$ cat config.mk
export PLATFORM = ihp-sg13g2
export DESIGN_NAME = snes_pad_poller_flat
export DESIGN_NICKNAME = d
export VERILOG_FILES = /design/src/rtl/snes_pad_poller_if.sv /design/src/rtl/snes_pad_poller.sv /design/src/flat_wrapper.sv
export SDC_FILE = /design/constraint.sdc
export NUM_CORES = 1
export LEC_CHECK = 0
export CAP_MARGIN = 20
export CORE_MARGIN = 18
export CORE_UTILIZATION = 55
export CTS_CLUSTER_SIZE = 7
export DETAILED_ROUTE_END_ITERATION = 6
export DONT_BUFFER_PORTS = 1
export MAX_ROUTING_LAYER = Metal4
export PLACE_DENSITY = 0.88
export SYNTH_ARGS = -nofsm -noshare
export SYNTH_HDL_FRONTEND = slang
export SYNTH_SLANG_ARGS = --single-unit
$ cat constraint.sdc
create_clock -name clk -period 1.2 [get_ports clk]
set_input_delay 0.06 -clock clk [delete_from_list [all_inputs] [get_ports clk]]
set_output_delay 0.06 -clock clk [all_outputs]
set_load 0.005 [all_outputs]
$ cat src/rtl/snes_pad_poller_if.sv
// Pad-side and consumer-side signal bundle for the SNES pad poller.
// The poller drives through the master modport; the consumer uses slave.
interface snes_pad_poller_if #(
    parameter int NUM_PADS = 2
);
    logic                     enable;
    logic [NUM_PADS-1:0]      serial_data;
    logic [NUM_PADS-1:0]      snes_clk;
    logic [NUM_PADS-1:0]      data_latch;
    logic [12*NUM_PADS-1:0]   buttons;
    logic [12*NUM_PADS-1:0]   pressed;
    logic [NUM_PADS-1:0]      connected;
    logic                     valid;

    modport master (
        input  enable, serial_data,
        output snes_clk, data_latch, buttons, pressed, connected, valid
    );

    modport slave (
        output enable, serial_data,
        input  snes_clk, data_latch, buttons, pressed, connected, valid
    );
endinterface

$ cat src/rtl/snes_pad_poller.sv
// Multi-pad SNES controller poller: tick divider, latch/shift FSM, per-frame
// button words with rising-edge pulses and connection detection.
module snes_pad_poller #(
    parameter int NUM_PADS   = 2,
    parameter int CLK_DIV    = 21,
    parameter int POLL_TICKS = 2000
) (
    input  logic                 clk,
    input  logic                 reset,
    snes_pad_poller_if.master    bus
);
    localparam int DIV_W = $clog2(CLK_DIV);
    localparam int GAP_W = (POLL_TICKS > 1) ? $clog2(POLL_TICKS) : 1;
    localparam logic [DIV_W-1:0] DIV_MAX = DIV_W'(CLK_DIV - 1);
    localparam logic [GAP_W-1:0] GAP_MAX = GAP_W'(POLL_TICKS - 1);

    typedef enum logic [1:0] {
        IDLE     = 2'd0,
        LATCH    = 2'd1,
        SHIFT_LO = 2'd2,
        SHIFT_HI = 2'd3
    } state_t;

    state_t                      state_q, state_d;
    logic [DIV_W-1:0]            div_q, div_d;
    logic [GAP_W-1:0]            gap_q, gap_d;
    logic [3:0]                  bit_idx_q, bit_idx_d;
    logic [NUM_PADS-1:0]         sync1_q, sync1_d;
    logic [NUM_PADS-1:0]         sync2_q, sync2_d;
    logic [NUM_PADS-1:0][15:0]   raw_q, raw_d;
    logic [12*NUM_PADS-1:0]      buttons_q, buttons_d;
    logic [12*NUM_PADS-1:0]      pressed_q, pressed_d;
    logic [NUM_PADS-1:0]         connected_q, connected_d;
    logic                        valid_q, valid_d;
    logic                        sclk_q, sclk_d;
    logic                        latch_q, latch_d;
    logic                        tick_s;

    assign tick_s = (div_q == DIV_MAX);

    // Next-state, sampling and frame-update logic.
    always_comb begin
        state_d     = state_q;
        gap_d       = gap_q;
        bit_idx_d   = bit_idx_q;
        raw_d       = raw_q;
        buttons_d   = buttons_q;
        pressed_d   = '0;
        connected_d = connected_q;
        valid_d     = 1'b0;
        sync1_d     = bus.serial_data;
        sync2_d     = sync1_q;
        div_d       = tick_s ? '0 : div_q + DIV_W'(1);

        case (state_q)
            IDLE: begin
                if (tick_s) begin
                    if (gap_q == GAP_MAX) begin
                        if (bus.enable) begin
                            state_d   = LATCH;
                            gap_d     = '0;
                            bit_idx_d = 4'd0;
                        end else begin
                            gap_d = gap_q;
                        end
                    end else begin
                        gap_d = gap_q + GAP_W'(1);
                    end
                end else begin
                    gap_d = gap_q;
                end
            end
            LATCH: begin
                // bit_idx doubles as the two-tick latch counter
                if (tick_s) begin
                    if (bit_idx_q == 4'd1) begin
                        state_d   = SHIFT_LO;
                        bit_idx_d = 4'd0;
                    end else begin
                        bit_idx_d = bit_idx_q + 4'd1;
                    end
                end else begin
                    bit_idx_d = bit_idx_q;
                end
            end
            SHIFT_LO: begin
                if (tick_s) begin
                    for (int p = 0; p < NUM_PADS; p++) begin
                        raw_d[p][bit_idx_q] = ~sync2_q[p];
                    end
                    state_d = SHIFT_HI;
                end else begin
                    state_d = SHIFT_LO;
                end
            end
            SHIFT_HI: begin
                if (tick_s) begin
                    if (bit_idx_q == 4'd15) begin
                        for (int p = 0; p < NUM_PADS; p++) begin
                            buttons_d[12*p +: 12] = raw_q[p][11:0];
                            pressed_d[12*p +: 12] = raw_q[p][11:0] & ~buttons_q[12*p +: 12];
                            connected_d[p]        = (raw_q[p][15:12] == 4'b0000);
                        end
                        valid_d   = 1'b1;
                        state_d   = IDLE;
                        bit_idx_d = 4'd0;
                    end else begin
                        bit_idx_d = bit_idx_q + 4'd1;
                        state_d   = SHIFT_LO;
                    end
                end else begin
                    state_d = SHIFT_HI;
                end
            end
            default: begin
                state_d   = IDLE;
                bit_idx_d = 4'd0;
            end
        endcase

        // Pad pins are registered from the next state so they align with state_q.
        case (state_d)
            LATCH:    begin sclk_d = 1'b1; latch_d = 1'b1; end
            SHIFT_LO: begin sclk_d = 1'b0; latch_d = 1'b0; end
            default:  begin sclk_d = 1'b1; latch_d = 1'b0; end
        endcase
    end

    // State and output registers.
    always_ff @(posedge clk or negedge reset) begin
        if (!reset) begin
            state_q     <= IDLE;
            div_q       <= '0;
            gap_q       <= '0;
            bit_idx_q   <= 4'd0;
            sync1_q     <= '0;
            sync2_q     <= '0;
            raw_q       <= '0;
            buttons_q   <= '0;
            pressed_q   <= '0;
            connected_q <= '0;
            valid_q     <= 1'b0;
            sclk_q      <= 1'b1;
            latch_q     <= 1'b0;
        end else begin
            state_q     <= state_d;
            div_q       <= div_d;
            gap_q       <= gap_d;
            bit_idx_q   <= bit_idx_d;
            sync1_q     <= sync1_d;
            sync2_q     <= sync2_d;
            raw_q       <= raw_d;
            buttons_q   <= buttons_d;
            pressed_q   <= pressed_d;
            connected_q <= connected_d;
            valid_q     <= valid_d;
            sclk_q      <= sclk_d;
            latch_q     <= latch_d;
        end
    end

    assign bus.snes_clk   = {NUM_PADS{sclk_q}};
    assign bus.data_latch = {NUM_PADS{latch_q}};
    assign bus.buttons    = buttons_q;
    assign bus.pressed    = pressed_q;
    assign bus.connected  = connected_q;
    assign bus.valid      = valid_q;
endmodule

$ cat src/flat_wrapper.sv
// flat-port wrapper written by rule: the top's interface ports become plain ports
module snes_pad_poller_flat 
#(
    parameter int NUM_PADS   = 2,
    parameter int CLK_DIV    = 21,
    parameter int POLL_TICKS = 2000
)
  (clk, reset, bus_enable, bus_serial_data, bus_snes_clk, bus_data_latch, bus_buttons, bus_pressed, bus_connected, bus_valid);
  snes_pad_poller_if #(.NUM_PADS(NUM_PADS)) bus_i ();
  input  logic clk;
  input  logic reset;
  input wire logic [$bits(bus_i.enable)-1:0] bus_enable;
  input wire logic [$bits(bus_i.serial_data)-1:0] bus_serial_data;
  output wire logic [$bits(bus_i.snes_clk)-1:0] bus_snes_clk;
  output wire logic [$bits(bus_i.data_latch)-1:0] bus_data_latch;
  output wire logic [$bits(bus_i.buttons)-1:0] bus_buttons;
  output wire logic [$bits(bus_i.pressed)-1:0] bus_pressed;
  output wire logic [$bits(bus_i.connected)-1:0] bus_connected;
  output wire logic [$bits(bus_i.valid)-1:0] bus_valid;
  assign bus_i.enable = bus_enable;
  assign bus_i.serial_data = bus_serial_data;
  assign bus_snes_clk = bus_i.snes_clk;
  assign bus_data_latch = bus_i.data_latch;
  assign bus_buttons = bus_i.buttons;
  assign bus_pressed = bus_i.pressed;
  assign bus_connected = bus_i.connected;
  assign bus_valid = bus_i.valid;
  snes_pad_poller #(.NUM_PADS(NUM_PADS), .CLK_DIV(CLK_DIV), .POLL_TICKS(POLL_TICKS)) u_core (.clk(clk), .reset(reset), .bus(bus_i));
endmodule
==> results of run 1 <==
==> final cells by class <==
| class | count | area [sq um] |
|---|---|---|
| Clock inverter | 1 | 5.44 |
| Inverter | 34 | 198 |
| Clock buffer | 31 | 494 |
| Fill cell | 589 | 5030 |
| Sequential cell | 111 | 5440 |
| Multi-Input combinational cell | 235 | 2670 |
| Timing Repair Buffer | 84 | 1090 |
==> cells by family after synthesis <==
| group | share of synthesized area [%] |
|---|---|
| AOI/OAI and AO/OA | 6.76 |
| xor gates and xnor gates | 1.55 |
| buffers and inverters | 5.02 |
| DFF | 64.5 |
| muxes | 5.60 |
| and+or+nand+nor | 16.5 |
==> worst reg2reg max path, stage delays in order (launching register included) <==
cell,delay (ps)
dfrbpq_2,180
or2_1,130
or3_1,150
buf_2,90
nor2_2,50
nand4_1,100
buf_4,130
buf_16,100
buf_16,90
mux2_1,140
==> per-layer routing <==
layer / up-vias / track usage [%] / share of wire (%) / routed length [microns]
Metal1: 1636 / - / - / -
Metal2: 1616 / 19.6 / 54 / 8160
Metal3: 172 / 10.2 / 39 / 5970
Metal4: 0 / 0.0888 / 6.9 / 1040
Metal5: - / - / 0 / 0
==> metrics by stage <==
step                      TNS [ps]  instances  setup slack (ps)
final                        -2300        496             -89.7
after global routing         -7440        496              -152
after CTS                    -83.1        477             -43.1
after detailed placement     -2210        431             -84.7
after global placement        -924        431             -39.1
after floorplan               -180        402             -7.92
==> how the worst min path moves through the flow <==
stage | startpoint | end | slack, ps | cells past startpoint
2_1_floorplan | bus_serial_data[0] | u_core.sync1_q[0]$_DFF_PN0_ | 90 | 0
3_3_place_gp | bus_serial_data[1] | u_core.sync1_q[1]$_DFF_PN0_ | 90 | 0
3_5_place_dp | bus_serial_data[0] | u_core.sync1_q[0]$_DFF_PN0_ | 90 | 0
4_1_cts | reset | u_core.gap_q[8]$_DFFE_PN0P_ | -110 | 0
5_1_grt | reset | u_core.gap_q[10]$_DFFE_PN0P_ | -160 | 0
6_report | reset | u_core.gap_q[10]$_DFFE_PN0P_ | -170 | 0
==> synthesized netlist by cell type (2+ instances only) <==
cell / instances
dfrbpq_1: 111
o21ai_1: 49
nand2_1: 38
inv_1: 33
mux2_1: 26
nor3_2: 20
nand3_1: 17
nor2_1: 16
buf_1: 13
nor3_1: 12
nand4_1: 11
a21oi_1: 7
xnor2_1: 7
nor4_1: 5
and2_1: 3
buf_2: 3
buf_4: 3
buf_8: 3
nand2b_1: 3
nor2b_1: 3
nor4_2: 3
or2_1: 3
a21o_1: 2
a22oi_1: 2
nand3b_1: 2
xor2_1: 2
==> registers in the layout, summed over array words and instances (netlist names) <==
signal	cells
u_core.div_q	5
u_core.sync1_q	2
u_core.bus.pressed	24
u_core.raw_q	32
u_core.bus.connected	2
u_core.state_q	2
u_core.bus.buttons	24
u_core.gap_q	11
u_core.sclk_q	1
u_core.latch_q	1
u_core.bus.valid	1
u_core.bit_idx_q	4
u_core.sync2_q	2
==> report_power, final <==
part | internal, W | switching [W] | total, W
clock network | 0.00114 | 0.000896 | 0.00204
logic | 0.0000146 | 0.0000143 | 0.0000290
registers | 0.00497 | 0.00000856 | 0.00498
total | 0.00612 | 0.000919 | 0.00704
==> timing repair <==
item / in CTS / in global routing
hold endpoints to repair: 115 / 114
hold buffers: 3 / 1
pin swaps: 12 / 15
setup buffers: 11 / 18
endpoints found under the setup margin: 66 / 81
gates resized for setup: 17 / 39
cloned: 0 / 0
==> report_table.html, run 1 <==
<table>
<tr><th>Metric</th><th>Value</th></tr>
<tr><th colspan="2">Global routing</th></tr>
<tr><td>Number of global-route vias before repair</td><td>3206</td></tr>
<tr><td>Largest net degree at the start of global routing</td><td>112</td></tr>
<tr><td>Wire length of the first global-routing pass</td><td>21.4 mm</td></tr>
<tr><td>GRT Overall Usage</td><td>9.99%</td></tr>
<tr><td>Grt total ovfl</td><td>0</td></tr>
<tr><td>Antenna violations before repair</td><td>0</td></tr>
<tr><th colspan="2">Die</th></tr>
<tr><td>Tapcell count</td><td>0</td></tr>
<tr><td>Row count</td><td>32</td></tr>
<tr><td>Effective utilization at floorplan</td><td>56.5%</td></tr>
<tr><td># IOs</td><td>60</td></tr>
<tr><td>Horizontal extent of the die</td><td>160 microns</td></tr>
<tr><td>Die Span Y</td><td>160 microns</td></tr>
<tr><td>Die Outline Area</td><td>0.0255 sq mm</td></tr>
<tr><td>Floorplan Core Area</td><td>0.0149 sq mm</td></tr>
<tr><th colspan="2">Yosys</th></tr>
<tr><td>Synth Flop Type</td><td>dfrbpq_1</td></tr>
<tr><td>Mapped Nets</td><td>407</td></tr>
<tr><td>Syn Std Cell Area</td><td>0.00843 sq mm</td></tr>
<tr><td>Post-synthesis cell type with the largest combined area</td><td>dfrbpq_1</td></tr>
<tr><td>Share of the yosys chip area belonging to registers</td><td>64.5%</td></tr>
<tr><td>Number of warning messages in the yosys log</td><td>1</td></tr>
<tr><td>Proportion of netlist area held by the largest area contributor</td><td>64.5%</td></tr>
<tr><td>Number of flip-flops and latches in the synthesized netlist</td><td>111</td></tr>
<tr><td>Syn Inst Count</td><td>402</td></tr>
<tr><td>Top cells by area in the synthesized netlist</td><td>dfrbpq_1, mux2_1, o21ai_1</td></tr>
<tr><td>Avg Inst Size Synth</td><td>21.0 sq um</td></tr>
<tr><td>Netlist cell types</td><td>31</td></tr>
<tr><th colspan="2">Power</th></tr>
<tr><td>Power density normalized to cell area</td><td>712 mW/mm^2</td></tr>
<tr><td>Worst IR Drop VDD</td><td>0.0106 V</td></tr>
<tr><td>Leakage power summed over all cells</td><td>396 nW</td></tr>
<tr><td>Final Power</td><td>0.00704 W</td></tr>
<tr><th colspan="2">Status</th></tr>
<tr><td>Violations in the final reports</td><td>negative hold slack, max-fanout violations, negative setup slack</td></tr>
<tr><td>Run status</td><td>finished, violations left</td></tr>
<tr><th colspan="2">Detailed routing</th></tr>
<tr><td>Post-detailed-routing wire length</td><td>15.2 mm</td></tr>
<tr><td>Via count</td><td>3424</td></tr>
<tr><td>Iteration-0 DRC count of the detailed router</td><td>248</td></tr>
<tr><td>Number of nets with antenna violations after detailed routing</td><td>0</td></tr>
<tr><td>Average detailed-routed wire length per instance</td><td>30.6 microns</td></tr>
<tr><td>DRC Markers</td><td>0</td></tr>
<tr><td>Vias per inst</td><td>6.90</td></tr>
<tr><td>Drt pass-1 iters</td><td>4</td></tr>
<tr><th colspan="2">Worst setup path</th></tr>
<tr><td>Critical path buffer and inverter count</td><td>4</td></tr>
<tr><td>WS Path Type</td><td>reg2reg</td></tr>
<tr><td>Critical path fanouts, max</td><td>8</td></tr>
<tr><td>Reg2Reg Launch Point</td><td>u_core.div_q[0]$_DFF_PN0_</td></tr>
<tr><td>Maximum cell stage delay along the critical path</td><td>180 ps</td></tr>
<tr><td>Critical path capture point</td><td>u_core.bus.buttons[1]$_DFFE_PN0P_</td></tr>
<tr><td>Setup slack of the worst register-to-register path</td><td>-90 ps</td></tr>
<tr><td>CP required</td><td>1420 ps</td></tr>
<tr><td>Cell at the slowest stage of the critical path</td><td>dfrbpq_2</td></tr>
<tr><td>Number of logic stages on the critical path including buffering</td><td>9</td></tr>
<tr><td>Crit. End Element</td><td>flip-flop</td></tr>
<tr><td>Data arrival at the endpoint of the critical path</td><td>1510 ps</td></tr>
<tr><td>Cells along the critical path</td><td>or2_1 &gt; or3_1 &gt; buf_2 &gt; nor2_2 &gt; nand4_1 &gt; buf_4 &gt; buf_16 &gt; buf_16 &gt; mux2_1</td></tr>
<tr><td>Top cell family by delay on the critical path</td><td>simple AND/OR/NAND/NOR gates</td></tr>
<tr><td>Worst r2r dst</td><td>u_core.bus.buttons[1]$_DFFE_PN0P_</td></tr>
<tr><td>Cell repeated most along the worst path</td><td>buf_16</td></tr>
<tr><td>Worst Reg-to-Reg Cells</td><td>9</td></tr>
<tr><td>Critical path launch point type</td><td>flip-flop</td></tr>
<tr><td>Launch point of the critical path</td><td>u_core.div_q[0]$_DFF_PN0_</td></tr>
<tr><th colspan="2">Placement</th></tr>
<tr><td>Instance area after placement</td><td>0.00862 sq mm</td></tr>
<tr><td>Routability-driven placement congestion ratio</td><td>0.625</td></tr>
<tr><td>Port bufs</td><td>0</td></tr>
<tr><td>Total half-perimeter wirelength after legalization and detailed placement</td><td>9.02 mm</td></tr>
<tr><th colspan="2">STA</th></tr>
<tr><td>Highest Clock Rate</td><td>0.775 GHz</td></tr>
<tr><td>Max-slew violation total from the final report</td><td>0</td></tr>
<tr><td>Max-slew headroom</td><td>88.8%</td></tr>
<tr><td>Final worst-path setup slack</td><td>-89.7 ps</td></tr>
<tr><td>Fin crit share</td><td>107%</td></tr>
<tr><td>Pins over their fanout limit</td><td>1</td></tr>
<tr><td>Final hold violations</td><td>111</td></tr>
<tr><td>Worst clock skew</td><td>8.12 ps</td></tr>
<tr><td>Worst Hold Slack</td><td>-171 ps</td></tr>
<tr><td>Tightest Pin Transition</td><td>281 ps</td></tr>
<tr><td>Setup-failing EPs final</td><td>62</td></tr>
<tr><td>Final critical path time including I/O delays and setup</td><td>1290 ps</td></tr>
<tr><td>Setup repair after global routing missed its margin</td><td>yes</td></tr>
<tr><th colspan="2">Layout</th></tr>
<tr><td>Count of antenna diodes in the layout</td><td>0</td></tr>
<tr><td>Layout Area Growth over Synthesis</td><td>17.4%</td></tr>
<tr><td>Non-Filler Cell Area, Final</td><td>0.00990 sq mm</td></tr>
<tr><td>Net total in the final layout</td><td>488</td></tr>
<tr><td>Post-layout util</td><td>66.3%</td></tr>
<tr><td>Commonest non-fill, non-tap cell in the layout</td><td>dfrbpq_1</td></tr>
<tr><td>Share of cells above drive strength 1</td><td>20.0%</td></tr>
<tr><td>Commonest cells after routing, fill and taps aside</td><td>dfrbpq_1, buf_1, o21ai_1</td></tr>
<tr><th colspan="2">Clock tree</th></tr>
<tr><td>CTS sink cnt</td><td>111</td></tr>
<tr><td>TritonCTS clock tree</td><td>built</td></tr>
<tr><td>TritonCTS buffer count</td><td>17</td></tr>
<tr><td>Number of H-tree levels</td><td>4</td></tr>
<tr><td>Root Driver</td><td>buf_4</td></tr>
<tr><td>Clock latency on the worst-skew pair</td><td>350 ps</td></tr>
<tr><td>Clock transition at the registers of the reported paths</td><td>40 ps</td></tr>
<tr><td>Number of buffers on the longest clock path</td><td>2</td></tr>
<tr><th colspan="2">Hold path</th></tr>
<tr><td>HP Class</td><td>in2async</td></tr>
<tr><th colspan="2">Flow run</th></tr>
<tr><td>Maximum Capacitance Violations</td><td>0</td></tr>
</table>
(Power assumes the default switching activity.)
==> inputs of run 2 (changes only) <==
--- a/config.mk
+++ b/config.mk
@@ -7,12 +7,12 @@
 export LEC_CHECK = 0
 export CAP_MARGIN = 20
 export CORE_MARGIN = 18
-export CORE_UTILIZATION = 55
+export CORE_UTILIZATION = 50
 export CTS_CLUSTER_SIZE = 7
 export DETAILED_ROUTE_END_ITERATION = 6
 export DONT_BUFFER_PORTS = 1
 export MAX_ROUTING_LAYER = Metal4
-export PLACE_DENSITY = 0.88
+export PLACE_DENSITY = 0.81
 export SYNTH_ARGS = -nofsm -noshare
 export SYNTH_HDL_FRONTEND = slang
 export SYNTH_SLANG_ARGS = --single-unit
==> report_table.html, run 2 (synthesized netlist as in run 1, its figures left out) <==
<table>
<tr><th>Metric</th><th>Value</th></tr>
<tr><th colspan="2">Detailed routing</th></tr>
<tr><td>Average detailed-routed wire length per instance</td><td>27.6 microns</td></tr>
<tr><td>Via count</td><td>3207</td></tr>
<tr><td>Post-detailed-routing wire length</td><td>13.8 mm</td></tr>
<tr><td>Number of nets with antenna violations after detailed routing</td><td>0</td></tr>
<tr><td>Iteration-0 DRC count of the detailed router</td><td>196</td></tr>
<tr><td>DRC Markers</td><td>0</td></tr>
<tr><td>Drt pass-1 iters</td><td>4</td></tr>
<tr><td>Vias per inst</td><td>6.43</td></tr>
<tr><th colspan="2">Layout</th></tr>
<tr><td>Finished Layout Cells</td><td>499</td></tr>
<tr><td>Number of fill cells in the layout</td><td>771</td></tr>
<tr><td>Commonest non-fill, non-tap cell in the layout</td><td>dfrbpq_1</td></tr>
<tr><td>Layout Area Growth over Synthesis</td><td>19.8%</td></tr>
<tr><td>Count of antenna diodes in the layout</td><td>0</td></tr>
<tr><td>Register with the most flip-flops</td><td>u_core.raw_q</td></tr>
<tr><td>Net total in the final layout</td><td>491</td></tr>
<tr><td>Number of flip-flops under the largest register name</td><td>32</td></tr>
<tr><td>Non-Filler Cell Area, Final</td><td>0.0101 sq mm</td></tr>
<tr><td>Share of cells above drive strength 1</td><td>20.8%</td></tr>
<tr><td>Commonest cells after routing, fill and taps aside</td><td>dfrbpq_1, buf_1, o21ai_1</td></tr>
<tr><th colspan="2">Clock tree</th></tr>
<tr><td>Number of H-tree levels</td><td>4</td></tr>
<tr><td>Clock latency on the worst-skew pair</td><td>340 ps</td></tr>
<tr><td>CTS sink cnt</td><td>111</td></tr>
<tr><td>Clock transition at the registers of the reported paths</td><td>40 ps</td></tr>
<tr><td>Root Driver</td><td>buf_4</td></tr>
<tr><td>Number of buffers on the longest clock path</td><td>2</td></tr>
<tr><td>TritonCTS clock tree</td><td>built</td></tr>
<tr><td>TritonCTS buffer count</td><td>17</td></tr>
<tr><th colspan="2">Global routing</th></tr>
<tr><td>Wire length of the first global-routing pass</td><td>20.4 mm</td></tr>
<tr><td>GRT Overall Usage</td><td>8.83%</td></tr>
<tr><td>Antenna violations before repair</td><td>0</td></tr>
<tr><td>Number of global-route vias before repair</td><td>3092</td></tr>
<tr><td>Grt total ovfl</td><td>0</td></tr>
<tr><td>Largest net degree at the start of global routing</td><td>112</td></tr>
<tr><th colspan="2">Power</th></tr>
<tr><td>Leakage power summed over all cells</td><td>481 nW</td></tr>
<tr><td>Power density normalized to cell area</td><td>697 mW/mm^2</td></tr>
<tr><td>Final Power</td><td>0.00704 W</td></tr>
<tr><td>Worst IR Drop VDD</td><td>0.0111 V</td></tr>
<tr><th colspan="2">STA</th></tr>
<tr><td>Setup repair after global routing missed its margin</td><td>yes</td></tr>
<tr><td>Max-slew headroom</td><td>90.7%</td></tr>
<tr><td>Max-slew violation total from the final report</td><td>0</td></tr>
<tr><td>Final total negative setup slack</td><td>-679 ps</td></tr>
<tr><td>Pins over their fanout limit</td><td>2</td></tr>
<tr><td>Worst clock skew</td><td>7.61 ps</td></tr>
<tr><td>Highest Clock Rate</td><td>0.790 GHz</td></tr>
<tr><td>Final critical path time including I/O delays and setup</td><td>1270 ps</td></tr>
<tr><td>Final hold violations</td><td>75</td></tr>
<tr><td>Fin crit share</td><td>106%</td></tr>
<tr><td>Final worst-path setup slack</td><td>-66.4 ps</td></tr>
<tr><td>Worst Hold Slack</td><td>-155 ps</td></tr>
<tr><td>Setup-failing EPs final</td><td>31</td></tr>
<tr><td>Tightest Pin Transition</td><td>232 ps</td></tr>
<tr><th colspan="2">Placement</th></tr>
<tr><td>Total half-perimeter wirelength after legalization and detailed placement</td><td>8.77 mm</td></tr>
<tr><td>Port bufs</td><td>0</td></tr>
<tr><td>Instance area after placement</td><td>0.00860 sq mm</td></tr>
<tr><td>Routability-driven placement congestion ratio</td><td>0.610</td></tr>
<tr><td>Post-placement cell count</td><td>430</td></tr>
<tr><th colspan="2">Worst setup path</th></tr>
<tr><td>Cells along the critical path</td><td>or2_1 &gt; or3_1 &gt; buf_2 &gt; nor4_2 &gt; buf_2 &gt; nand3_1 &gt; o21ai_1</td></tr>
<tr><td>Maximum cell stage delay along the critical path</td><td>220 ps</td></tr>
<tr><td>WS Path Type</td><td>reg2reg</td></tr>
<tr><td>Critical path buffer and inverter count</td><td>2</td></tr>
<tr><td>Cell repeated most along the worst path</td><td>buf_2</td></tr>
<tr><td>Cell at the slowest stage of the critical path</td><td>nor4_2</td></tr>
<tr><td>Data arrival at the endpoint of the critical path</td><td>1470 ps</td></tr>
<tr><td>Critical path launch point type</td><td>flip-flop</td></tr>
<tr><td>Top cell family by delay on the critical path</td><td>simple AND/OR/NAND/NOR gates</td></tr>
<tr><td>CP required</td><td>1410 ps</td></tr>
<tr><td>Crit. End Element</td><td>flip-flop</td></tr>
<tr><td>Critical path fanouts, max</td><td>4</td></tr>
<tr><th colspan="2">Die</th></tr>
<tr><td>Effective utilization at floorplan</td><td>50.8%</td></tr>
<tr><td>Tapcell count</td><td>0</td></tr>
<tr><td>Die Span Y</td><td>166 microns</td></tr>
<tr><td>Row count</td><td>34</td></tr>
<tr><td>Die Outline Area</td><td>0.0275 sq mm</td></tr>
<tr><td># IOs</td><td>60</td></tr>
<tr><td>Floorplan Core Area</td><td>0.0166 sq mm</td></tr>
<tr><td>Horizontal extent of the die</td><td>166 microns</td></tr>
<tr><th colspan="2">Hold path</th></tr>
<tr><td>HP Class</td><td>in2async</td></tr>
<tr><th colspan="2">Flow run</th></tr>
<tr><td>Maximum Capacitance Violations</td><td>0</td></tr>
<tr><th colspan="2">Status</th></tr>
<tr><td>Violations in the final reports</td><td>negative hold slack, max-fanout violations, negative setup slack</td></tr>
<tr><td>Run status</td><td>finished, violations left</td></tr>
</table>
## run 2: changes by cell type in the layout (fill, tap and decap cells not counted), moves of 2 or more
cell | previous run | this run
nor2_2 | 1 | 3
dfrbpq_1 | 108 | 104
buf_16 | 7 | 11
nand2_1 | 32 | 34
dfrbpq_2 | 3 | 7
buf_8 | 20 | 24
buf_1 | 56 | 58
nand2_2 | 6 | 4
nor2_1 | 16 | 14
buf_4 | 12 | 7
buf_2 | 16 | 14
## run 2: path summary, 6_finish.rpt
path / start / depth (start not counted) / to / slack (ps)
max in group asynchronous: reset / 2 / u_core.bus.buttons[15]$_DFFE_PN0P_ / 1160
worst min register to register: u_core.sync1_q[0]$_DFF_PN0_ / 0 / u_core.sync2_q[0]$_DFF_PN0_ / 200
worst max register to register: u_core.div_q[0]$_DFF_PN0_ / 7 / u_core.gap_q[8]$_DFFE_PN0P_ / -70
worst max-delay path: u_core.div_q[0]$_DFF_PN0_ / 7 / u_core.gap_q[8]$_DFFE_PN0P_ / -70
worst min-delay path: reset / 0 / u_core.div_q[4]$_DFF_PN0_ / -160
min in group clk: bus_serial_data[0] / 1 / u_core.sync1_q[0]$_DFF_PN0_ / 120
## run 2: final cells by class
class	instances	area (sq um)	area share, %
Multi-Input combinational cell	235	2660	26.4
Clock inverter	1	5.44	0.0539
Clock buffer	31	494	4.89
Sequential cell	111	5450	54.0
Inverter	34	198	1.96
Timing Repair Buffer	87	1290	12.7
## run 2: power by group
group	total, W	switching [W]	internal (W)
Clock	0.00200	0.000863	0.00114
Combinational	0.0000568	0.0000296	0.0000271
Sequential	0.00498	0.00000791	0.00497
Total	0.00704	0.000900	0.00614
## run 2: worst register-to-register path, delay by kind of cell (launching register included)
| family | cells | stage delay [ps] |
|---|---|---|
| simple gates | 4 | 610 |
| buf+inv | 2 | 260 |
| flops | 1 | 180 |
| compound gates | 1 | 90 |
## run 2: repair_timing
item	4_1_cts	5_1_grt
cloned	0	0
endpoints found under the hold margin	115	40
setup buffers	12	19
gates resized for setup	21	51
setup endpoints to repair	59	89
pin swaps	6	21
hold buffers	3	3
## run 2: layer usage
layer,track usage (%),wire (microns),share of wire (%),vias to the layer above
Metal1,-,-,-,1638
Metal2,17.3,7700,56,1491
Metal3,9.01,5490,40,78
Metal4,0.115,580,4.2,0
Metal5,-,0,0,-
## run 2: stage by stage
| stage | hold slack, ps | setup WS, ps | util [%] |
|---|---|---|---|
| global placement | 92.5 | -38.5 | 51.8 |
| CTS | -97.2 | -45.1 | 56.6 |
| detailed placement | 92.5 | -116 | 51.8 |
| global route | -101 | -150 | 60.8 |
| floorplan | 92.2 | -7.92 | - |
| finish | -155 | -66.4 | 60.8 |
